### src/rtl/packet_pkg.sv
// Shared packet constants: bus widths, header field positions, reader FSM states, buffer word layout.
// Pure definitions with no timing or backpressure of their own.
package packet_pkg;

  localparam int DATA_WIDTH = 16;
  localparam int HDR_WIDTH  = DATA_WIDTH / 2;
  localparam int DEPTH      = 8;

  localparam int DEST_LSB = 0;
  localparam int DEST_MSB = 1;
  localparam int LEN_LSB  = 2;
  localparam int LEN_MSB  = 7;

  localparam int DEST_W = DEST_MSB - DEST_LSB + 1;
  localparam int LEN_W  = LEN_MSB - LEN_LSB + 1;
  localparam int CNT_W  = LEN_W + 1;

  typedef enum logic [1:0] {
    ST_IDLE,
    ST_REQ,
    ST_XFER,
    ST_DRAIN
  } rd_state_t;

  typedef struct packed {
    logic                  sop;
    logic                  eop;
    logic [DATA_WIDTH-1:0] data;
  } buf_word_t;

  function automatic logic [3:0] dest_onehot(input logic [DEST_W-1:0] dest);
    return 4'b0001 << dest;
  endfunction

endpackage

### src/rtl/pkt_skid_buf.sv
// 2-entry in-order output buffer: a push lands one cycle before it can be presented, a head word is held while !ready,
// and the writer must not push into a full buffer (a simultaneous push and pop leaves the count unchanged).
module pkt_skid_buf #(
  parameter int W = 18
) (
  input  logic         clk,
  input  logic         rst_n,
  input  logic         push,
  input  logic [W-1:0] wr_data,
  input  logic         ready,
  output logic         valid,
  output logic [W-1:0] rd_data,
  output logic [1:0]   count
);

  logic [W-1:0] mem [2];
  logic         wr_ptr;
  logic         rd_ptr;
  logic         pop;

  assign valid   = (count != 2'd0);
  assign pop     = valid && ready;
  assign rd_data = mem[rd_ptr];

  always_ff @(posedge clk or negedge rst_n) begin
    if (!rst_n) begin
      mem[0] <= '0;
      mem[1] <= '0;
      wr_ptr <= 1'b0;
      rd_ptr <= 1'b0;
      count  <= 2'd0;
    end else begin
      if (push) begin
        mem[wr_ptr] <= wr_data;
        wr_ptr      <= !wr_ptr;
      end
      if (pop) begin
        rd_ptr <= !rd_ptr;
      end
      case ({push, pop})
        2'b10:   count <= count + 2'd1;
        2'b01:   count <= count - 2'd1;
        default: count <= count;
      endcase
    end
  end

endmodule

### src/rtl/pkt_reader.sv
// Drains one input FIFO: peeks the header, requests output DEST, streams LEN+1 words with sop/eop, one word/cycle from 2 cycles after grant.
// out_ready backpressure throttles FIFO pops through a 2-entry skid buffer; PKT_READER_LOOPBACK_DROP_EN silently drops packets addressed to PORT_ID.
module pkt_reader
  import packet_pkg::*;
#(
  parameter int PORT_ID = 0
) (
  input  logic                  clk,
  input  logic                  rst_n,
  input  logic                  fifo_empty,
  input  logic [HDR_WIDTH-1:0]  fifo_header,
  output logic                  fifo_rd_en,
  input  logic [DATA_WIDTH-1:0] fifo_data,
  output logic [3:0]            req,
  input  logic                  grant,
  input  logic                  out_ready,
  output logic                  out_valid,
  output logic                  out_sop,
  output logic                  out_eop,
  output logic [DATA_WIDTH-1:0] out_data,
  output logic [1:0]            out_dest
);

`ifdef PKT_READER_LOOPBACK_DROP_EN
  localparam bit LOOPBACK_DROP = 1'b1;
`else
  localparam bit LOOPBACK_DROP = 1'b0;
`endif

  localparam int BUF_W = $bits(buf_word_t);

  rd_state_t         state;
  rd_state_t         state_nxt;
  logic [DEST_W-1:0] dest_q;
  logic [DEST_W-1:0] hdr_dest;
  logic [LEN_W-1:0]  len_q;
  logic [LEN_W-1:0]  hdr_len;
  logic [LEN_W-1:0]  cnt_len;
  logic              drop_q;
  logic              is_loop;
  logic              load_hdr;
  logic              load_cnt;
  logic [CNT_W-1:0]  rd_remaining;
  logic [CNT_W-1:0]  wr_idx;
  logic              inflight;
  logic              pop;
  logic              push;
  logic              room;
  logic [1:0]        buf_count;
  logic              buf_valid;
  buf_word_t         wr_word;
  buf_word_t         rd_word;

  assign hdr_dest = fifo_header[DEST_MSB:DEST_LSB];
  assign hdr_len  = fifo_header[LEN_MSB:LEN_LSB];
  assign is_loop  = LOOPBACK_DROP && (hdr_dest == PORT_ID[DEST_W-1:0]);

  assign pop  = buf_valid && out_ready;
  assign push = inflight && !drop_q;

  // Occupancy after this edge must stay within the 2 buffer slots, counting the word still on its way from the FIFO.
  assign room = (({1'b0, buf_count} + {2'b00, inflight}) - {2'b00, pop}) < 3'd2;

  always_comb begin
    state_nxt  = state;
    fifo_rd_en = 1'b0;
    req        = 4'b0000;
    load_hdr   = 1'b0;
    load_cnt   = 1'b0;
    cnt_len    = len_q;
    case (state)
      ST_IDLE: begin
        if (!fifo_empty) begin
          load_hdr = 1'b1;
          if (is_loop) begin
            load_cnt  = 1'b1;
            cnt_len   = hdr_len;
            state_nxt = ST_XFER;
          end else begin
            state_nxt = ST_REQ;
          end
        end
      end
      ST_REQ: begin
        req = dest_onehot(dest_q);
        if (grant) begin
          load_cnt  = 1'b1;
          state_nxt = ST_XFER;
        end
      end
      ST_XFER: begin
        req        = drop_q ? 4'b0000 : dest_onehot(dest_q);
        fifo_rd_en = !fifo_empty && (rd_remaining != '0) && room;
        if (fifo_rd_en && (rd_remaining == CNT_W'(1))) begin
          state_nxt = ST_DRAIN;
        end
      end
      ST_DRAIN: begin
        req = drop_q ? 4'b0000 : dest_onehot(dest_q);
        if ((buf_count == 2'd0) && !inflight) begin
          state_nxt = ST_IDLE;
        end
      end
      default: state_nxt = ST_IDLE;
    endcase
  end

  always_ff @(posedge clk or negedge rst_n) begin
    if (!rst_n) begin
      state <= ST_IDLE;
    end else begin
      state <= state_nxt;
    end
  end

  always_ff @(posedge clk or negedge rst_n) begin
    if (!rst_n) begin
      dest_q       <= '0;
      len_q        <= '0;
      drop_q       <= 1'b0;
      rd_remaining <= '0;
      wr_idx       <= '0;
      inflight     <= 1'b0;
    end else begin
      inflight <= fifo_rd_en;
      if (load_hdr) begin
        dest_q <= hdr_dest;
        len_q  <= hdr_len;
        drop_q <= is_loop;
      end
      if (load_cnt) begin
        rd_remaining <= {1'b0, cnt_len} + CNT_W'(1);
        wr_idx       <= '0;
      end else begin
        if (fifo_rd_en) begin
          rd_remaining <= rd_remaining - CNT_W'(1);
        end
        if (push) begin
          wr_idx <= wr_idx + CNT_W'(1);
        end
      end
    end
  end

  // Word position is tagged on entry so sop/eop travel with the data through the buffer.
  assign wr_word.sop  = (wr_idx == '0);
  assign wr_word.eop  = (wr_idx == {1'b0, len_q});
  assign wr_word.data = fifo_data;

  pkt_skid_buf #(
    .W(BUF_W)
  ) u_skid_buf (
    .clk     (clk),
    .rst_n   (rst_n),
    .push    (push),
    .wr_data (wr_word),
    .ready   (out_ready),
    .valid   (buf_valid),
    .rd_data (rd_word),
    .count   (buf_count)
  );

  assign out_valid = buf_valid;
  assign out_sop   = buf_valid && rd_word.sop;
  assign out_eop   = buf_valid && rd_word.eop;
  assign out_data  = buf_valid ? rd_word.data : '0;
  assign out_dest  = dest_q;

endmodule

### config.mk
export PLATFORM = asap7
export DESIGN_NAME = pkt_reader
export DESIGN_NICKNAME = d
export VERILOG_FILES = /design/src/rtl/packet_pkg.sv /design/src/rtl/pkt_skid_buf.sv /design/src/rtl/pkt_reader.sv
export SDC_FILE = /design/constraint.sdc
export NUM_CORES = 1
export LEC_CHECK = 0
export BUFFER_PORTS_ARGS = -buffer_cell BUFx2_ASAP7_75t_R
export CAP_MARGIN = 20
export CORE_MARGIN = 3
export CORE_UTILIZATION = 45
export CORNER = TC
export CTS_CLUSTER_SIZE = 10
export DETAILED_ROUTE_END_ITERATION = 6
export HOLD_SLACK_MARGIN = 5.0
export PLACE_DENSITY = 0.67
export SKIP_CTS_REPAIR_TIMING = 1
export SYNTH_ARGS = -nofsm -noshare
export SYNTH_HDL_FRONTEND = slang
export SYNTH_SLANG_ARGS = --single-unit
### constraint.sdc
# times in ps, capacitances in fF
create_clock -name clk -period 490 [get_ports clk]
set_input_delay 24.5 -clock clk [delete_from_list [all_inputs] [get_ports clk]]
set_output_delay 24.5 -clock clk [all_outputs]
set_load 2 [all_outputs]
==> results of run 1 <==
## final cells by class
| class | instances | area share, % |
|---|---|---|
| tie cells | 65 | 4.445 |
| clock buffers | 14 | 2.530 |
| clock inverters | 2 | 0.2735 |
| repair buffers | 124 | 14.20 |
| inverters | 29 | 1.983 |
| flip-flops and latches | 65 | 38.52 |
| multi-input cells | 225 | 34.58 |
| well taps | 76 | 3.465 |
## per-stage QoR
step	power [mW]	std cells
after floorplan	0.5968	404
after global placement	0.6443	517
after detailed placement	0.6491	517
after CTS	0.7629	533
after global routing	0.8204	600
final	0.7846	600
## layer usage
layer,track usage (%),part of all wire (%),vias up
M1,-,-,1425
M2,9.219,39,1928
M3,7.935,47,143
M4,1.890,8.5,40
M5,2.171,5.6,0
M6,0,0,0
M7,0,0,-
## cells in the final DEF, fill, tap and decap left out, types with 8 or more instances in the layout
cell | netlist | final
DFFASRHQNx1 | 65 | 65
OA211x2 | 20 | 20
BUFx2 | 17 | 130
INVx1 | 29 | 29
AND2x2 | 8 | 8
AO21x1 | 52 | 52
OR3x1 | 12 | 12
AND3x1 | 14 | 14
TIEHIx1 | 1 | 65
XNOR2x2 | 10 | 10
NOR2x1 | 46 | 46
NAND2x1 | 29 | 29
## report_power, final
part           leakage [nW]  internal, mW  switching [mW]
registers              10.7         0.239          0.0755
logic                  30.0         0.197           0.157
clock network          2.22        0.0593          0.0570
## worst max-delay path: stages, from the launching register on
cell,delay (ps)
DFFASRHQNx1,78
AND4x2,50
AOI211x1,26
AND3x1,48
BUFx2,36
## kinds of logic after synthesis
kind of cell              after synthesis  synth area share, %
buffers and inverters                  49                5.699
DFF                                    65                49.65
xor gates and xnor gates               15                4.847
AOI/OAI and AO/OA                      85                17.13
other                                   1              0.08813
and+or+nand+nor                       125                22.59
## how the worst min path moves through the flow
stage / start / to / slack, ps / depth (start not counted)
after floorplan: rst_n / inflight / 3 / 0
after global placement: fifo_header[3] / len_q[1] / 49 / 2
after detailed placement: fifo_header[5] / len_q[3] / 49 / 2
after CTS: fifo_header[5] / len_q[3] / -28 / 2
after global routing: fifo_data[4] / u_skid_buf.mem[22] / 5 / 4
final: rst_n / wr_idx[5] / 8 / 2
## registers in the layout, indices dropped and copies added (netlist names)
signal / count
inflight: 1
rd_remaining: 7
u_skid_buf.count: 2
out_dest: 2
len_q: 6
u_skid_buf.rd_ptr: 1
u_skid_buf.mem: 36
state: 2
u_skid_buf.wr_ptr: 1
wr_idx: 7
==> impl_metrics.ini, run 1 <==
[drt]
initialDrtViolationCount = 96
route.m3.wl_um = 469
ant_nets = 0
first_pass_iters = 3
drt_wl_total_um = 992
drc = 0
via_per_inst = 5.893
wl_per_cell_um = 1.653
vias = 3536
wl_m2_um = 382
wl_m4_um = 84

[cts]
htree_num_levels = 3
clk_latency_ps = 63
cts_tree = built
cts.sinks = 65
numCtsBuffers = 9
root_buffer = BUFx2
ctsLongestPathBuffers = 2
clkSlewWorstSetupHoldPaths_ps = 34

[critical_path]
worst-setup-path-type = flop to primary output
start_kind = flop
startpoint = rd_remaining[1]
worstPathRequired_ps = 466
regToRegEndpoint = u_skid_buf.mem[2]
crit_fanout = 9
r2r_setup_slack_ps = 177
cp.arrival_ps = 304
reg2reg_depth = 5
endpoint = fifo_rd_en
end_kind = primary output
r2r_start = inflight

[sta]
hold_viol = 0
setup_viol_count_final = 0
fmax_mhz = 3047
finalClockSkew_ps = 5.577
finalWorstPathRequiredPeriod_ps = 328.2
layout_setup_ws_ps = 161.8
drv_slew = 0
slew_headroom_pct = 41.01
min_period_over_period_pct = 66.98
grt_setup_unrepaired = no
setup_tns_ps = 0
hold_ws_ps = 7.599
worst_pin_slew_ps = 188.8

[synth]
ys_seq_area_share_pct = 49.65
ys_top_cells_by_area = DFFASRHQNx1 (50%), AO21x1 (9.2%), NOR2x1 (8.1%)
syn_area_um2 = 49.63
synthFlopType = DFFASRHQNx1
ys_seq_elements = 65
postSynthCellCount = 340
synth_most_common_cell = DFFASRHQNx1
synth_commonest_cells = DFFASRHQNx1 (65), AO21x1 (52), NOR2x1 (46), INVx1 (29), NAND2x1 (29)
syn_avg_cell_area_um2 = 0.1460
ys_types = 26
async_reset_ff_share_pct = 100.0
synth_warnings = 1
synth_top_area_share_pct = 49.65
yosysTopAreaCell = DFFASRHQNx1

[placed_design]
gpl.final_weighted_congestion = 0.5300
io_buffers = 54
dp_hpwl_um = 698.6
preCtsSetupSlack_ps = 198.4
postPlaceCellArea_um2 = 57.28

[flow_run]
cap_violations = 0

[floorplan]
die_x_um = 16.50
die_y_um = 16.50
initial_core_util_pct = 46.17
ios = 55
num_rows = 38
design.die.area_um2 = 272.3
coreArea_um2 = 107.5

[final_layout]
utilization_pct = 59.51
design_area_um2 = 63.96
regArea_um2 = 24.64
fillerInstances = 597
multiInputGateArea_um2 = 22.12
drive_gt1_share_pct = 37.21
antenna_cells = 0
nNetsFinal = 548
area_growth_pct = 28.88

[grt]
grt_pass1_vias = 3161
grt_overflow = 0
grt_pass1_wl_um = 1511
grt_start_max_net_pins = 43
grt_util_all_layers_pct = 4.312

[power_and_ir_drop]
p_per_area_nw_per_um2 = 12270
ir_drop_mv = 4.324
leakage_nw = 42.87

[outcome]
status = complete, no violations

[worst_hold_path]
hp-class = primary input to async pin
Note: power is estimated with default switching activity, not from simulation.
==> run 2: changes to the inputs <==
Settings changed: ABC_AREA set to 1, PLACE_DENSITY 0.67 to 0.66.
Clock period 490 ps to 330 ps, I/O delays scaled along.
==> run 2 against run 1 <==
  * Sequential share of layout area fell by 2.5 points
  * First-iteration DRC count up 9.4%
  * Global-route usage up 0.17 points
  * Area after synthesis up 8.9%
  * Non-clock buffer count decreased by 5
  * Flip-flop and latch count did not move
  * Critical endpoint unchanged
==> impl_metrics.ini, run 2 <==
[worst_hold_path]
hp-class = primary input to flop

[power_and_ir_drop]
power.internal_mw = 0.7934
p_comb_share_pct = 53.9
p_per_area_nw_per_um2 = 19990
finalPower_mw = 1.366
clock_power_share_pct = 12.2
p_switching_mw = 0.5723
power_frac_seq_pct = 34.0
leakage_nw = 44.37
ir_drop_mv = 8.570
power_switching_share_pct = 41.90

[cts]
numCtsBuffers = 9
cts.sinks = 65
root_buffer = BUFx4
clkSlewWorstSetupHoldPaths_ps = 21
cts_tree = built
htree_num_levels = 3
clk_latency_ps = 61
ctsLongestPathBuffers = 2

[drt]
vias = 3782
wl_m4_um = 90
via_per_inst = 6.003
first_pass_iters = 3
drc = 0
route.m3.wl_um = 514
wl_m2_um = 432
wl_per_cell_um = 1.748
drt_wl_total_um = 1101
initialDrtViolationCount = 105
top_layer = M5
ant_nets = 0

[final_layout]
regArea_um2 = 24.64
final_common_cell = BUFx2
drive_gt1_share_pct = 32.97
nNetsFinal = 577
largest_reg_flops = 36
antenna_cells = 0
area_growth_pct = 26.37
largest_register = u_skid_buf.mem
top_regs = u_skid_buf.mem: 36 flops, rd_remaining: 7 flops, wr_idx: 7 flops
layout_common_cells = BUFx2 (111), DFFASRHQNx1 (65), TIEHIx1 (65), AO21x1 (51), NOR2x1 (50)
multiInputGateArea_um2 = 26.24
fillerInstances = 616

[synth]
synth_commonest_cells = DFFASRHQNx1 (65), AO21x1 (51), NOR2x1 (50), NAND2x1 (35), INVx1 (31)
ys_types = 30
async_reset_ff_share_pct = 100.0
syn_avg_cell_area_um2 = 0.1449
synth_most_common_cell = DFFASRHQNx1
syn_area_um2 = 54.06
yosysTopAreaCell = DFFASRHQNx1
synth_warnings = 1
synth_top_area_share_pct = 45.58
ys_seq_elements = 65
ys_top_cells_by_area = DFFASRHQNx1 (46%), AO21x1 (8.3%), NOR2x1 (8.1%)
ys_seq_area_share_pct = 45.58
synthFlopType = DFFASRHQNx1
postSynthCellCount = 373

[grt]
grt_util_all_layers_pct = 4.485
grt_overflow = 0
grt_pass1_vias = 3272
grt_pass1_wl_um = 1684
grt_start_max_net_pins = 39

[floorplan]
ios = 55
coreArea_um2 = 114.9
die_y_um = 16.96
num_rows = 39
design.die.area_um2 = 287.6
die_x_um = 16.96
initial_core_util_pct = 47.07

[placed_design]
dp_hpwl_um = 796.4
io_buffers = 54
gpl.final_weighted_congestion = 0.5247

[sta]
min_period_over_period_pct = 95.99
finalClockSkew_ps = 3.586
finalWorstPathRequiredPeriod_ps = 316.8
slew_headroom_pct = 52.91
drv_slew = 0
setup_tns_ps = 0
fmax_mhz = 3157
worst_pin_slew_ps = 150.7
hold_viol = 0
setup_viol_count_final = 0

[critical_path]
worstPathRequired_ps = 314
critPathMaxStageDelay_ps = 76
path_cells = AND2x4 -> INVx8 -> OAI21x1 -> NAND3x2 -> INVx1 -> BUFx2
crit_fanout = 18
cp.arrival_ps = 300
worst-setup-path-type = flop to primary output
end_kind = primary output
r2r_setup_slack_ps = 57
critPathSlowestCell = DFFASRHQNx1
start_kind = flop

[flow_run]
cap_violations = 0

[outcome]
status = complete, no violations
[run 2: changes by cell type after synthesis, moves of 3 or more]
| cell | previous run | this run |
|---|---|---|
| NAND3x1 | 0 | 10 |
| OR2x2 | 4 | 0 |
| NAND2x1 | 29 | 35 |
| OA21x2 | 5 | 16 |
| OAI21x1 | 4 | 15 |
| BUFx2 | 17 | 13 |
| OR3x1 | 12 | 5 |
| AND3x1 | 14 | 9 |
| NOR2x1 | 46 | 50 |
| INVx2 | 0 | 3 |
| OA211x2 | 20 | 2 |
| AOI21x1 | 0 | 28 |
| XNOR2x2 | 10 | 6 |
[run 2: layout make-up]
| cell class | count | share of cell area, % |
|---|---|---|
| Multi-Input combinational cell | 253 | 38.41 |
| Clock buffer | 13 | 2.219 |
| Tie cell | 65 | 4.161 |
| Tap cell | 78 | 3.329 |
| Clock inverter | 2 | 0.2134 |
| Timing Repair Buffer | 119 | 13.15 |
| Sequential cell | 65 | 36.06 |
| Inverter | 35 | 2.454 |
[run 2: cell families after synthesis]
kind of cell | after synthesis | synth area share [%]
simple gates | 127 | 23.19
flops | 65 | 45.58
buf+inv | 54 | 6.041
xor+xnor | 13 | 3.857
other cells | 1 | 0.08091
compound gates | 113 | 21.25
[run 2: metrics by stage]
step                      hold WS, ps  instance area (um^2)  util (%)  instances  worst slack (ps)
after detailed placement        42.12                 62.27     54.21        557             55.25
after global placement          41.82                 62.27     54.21        557             57.89
after CTS                      -26.34                 63.93     55.66        572            -14.38
after global routing            6.119                 68.32     59.48        630            -1.599
final                           6.641                 68.32     59.48        630             13.23
after floorplan                -4.663                 56.86         -        437             82.33
[run 2: critical path: cells and delay by family (launching register included)]
kind	cells	cell delay, ps
and+or+nand+nor	2	81
DFF	1	76
AOI/OAI and AO/OA	1	20
buffers and inverters	3	60
[run 2: power by group through the flow]
stage               Combinational [mW]  Sequential [mW]  Clock (mW)
floorplan                        0.620            0.451           0
global placement                 0.716            0.470           0
CTS                              0.724            0.466       0.168
global route                     0.780            0.471       0.175
finish                           0.736            0.464       0.166
detailed placement               0.721            0.472           0
[run 2: worst paths after layout]
path	startpoint	end	cells past startpoint
worst max-delay path	u_skid_buf.count[1]	fifo_rd_en	6
worst min-delay path	fifo_empty	state[0]	5
worst max register to register	state[1]	len_q[2]	4
worst min register to register	u_skid_buf.mem[16]	u_skid_buf.mem[16]	3
max in group asynchronous	rst_n	u_skid_buf.mem[35]	5
min in group asynchronous	rst_n	state[0]	5
[run 2: per-layer routing]
metal / global-route usage (%) / up-vias
M1: - / 1500
M2: 10.24 / 2092
M3: 8.102 / 143
M4: 1.637 / 47
M5: 2.064 / 0
M6: 0 / 0
M7: 0 / -
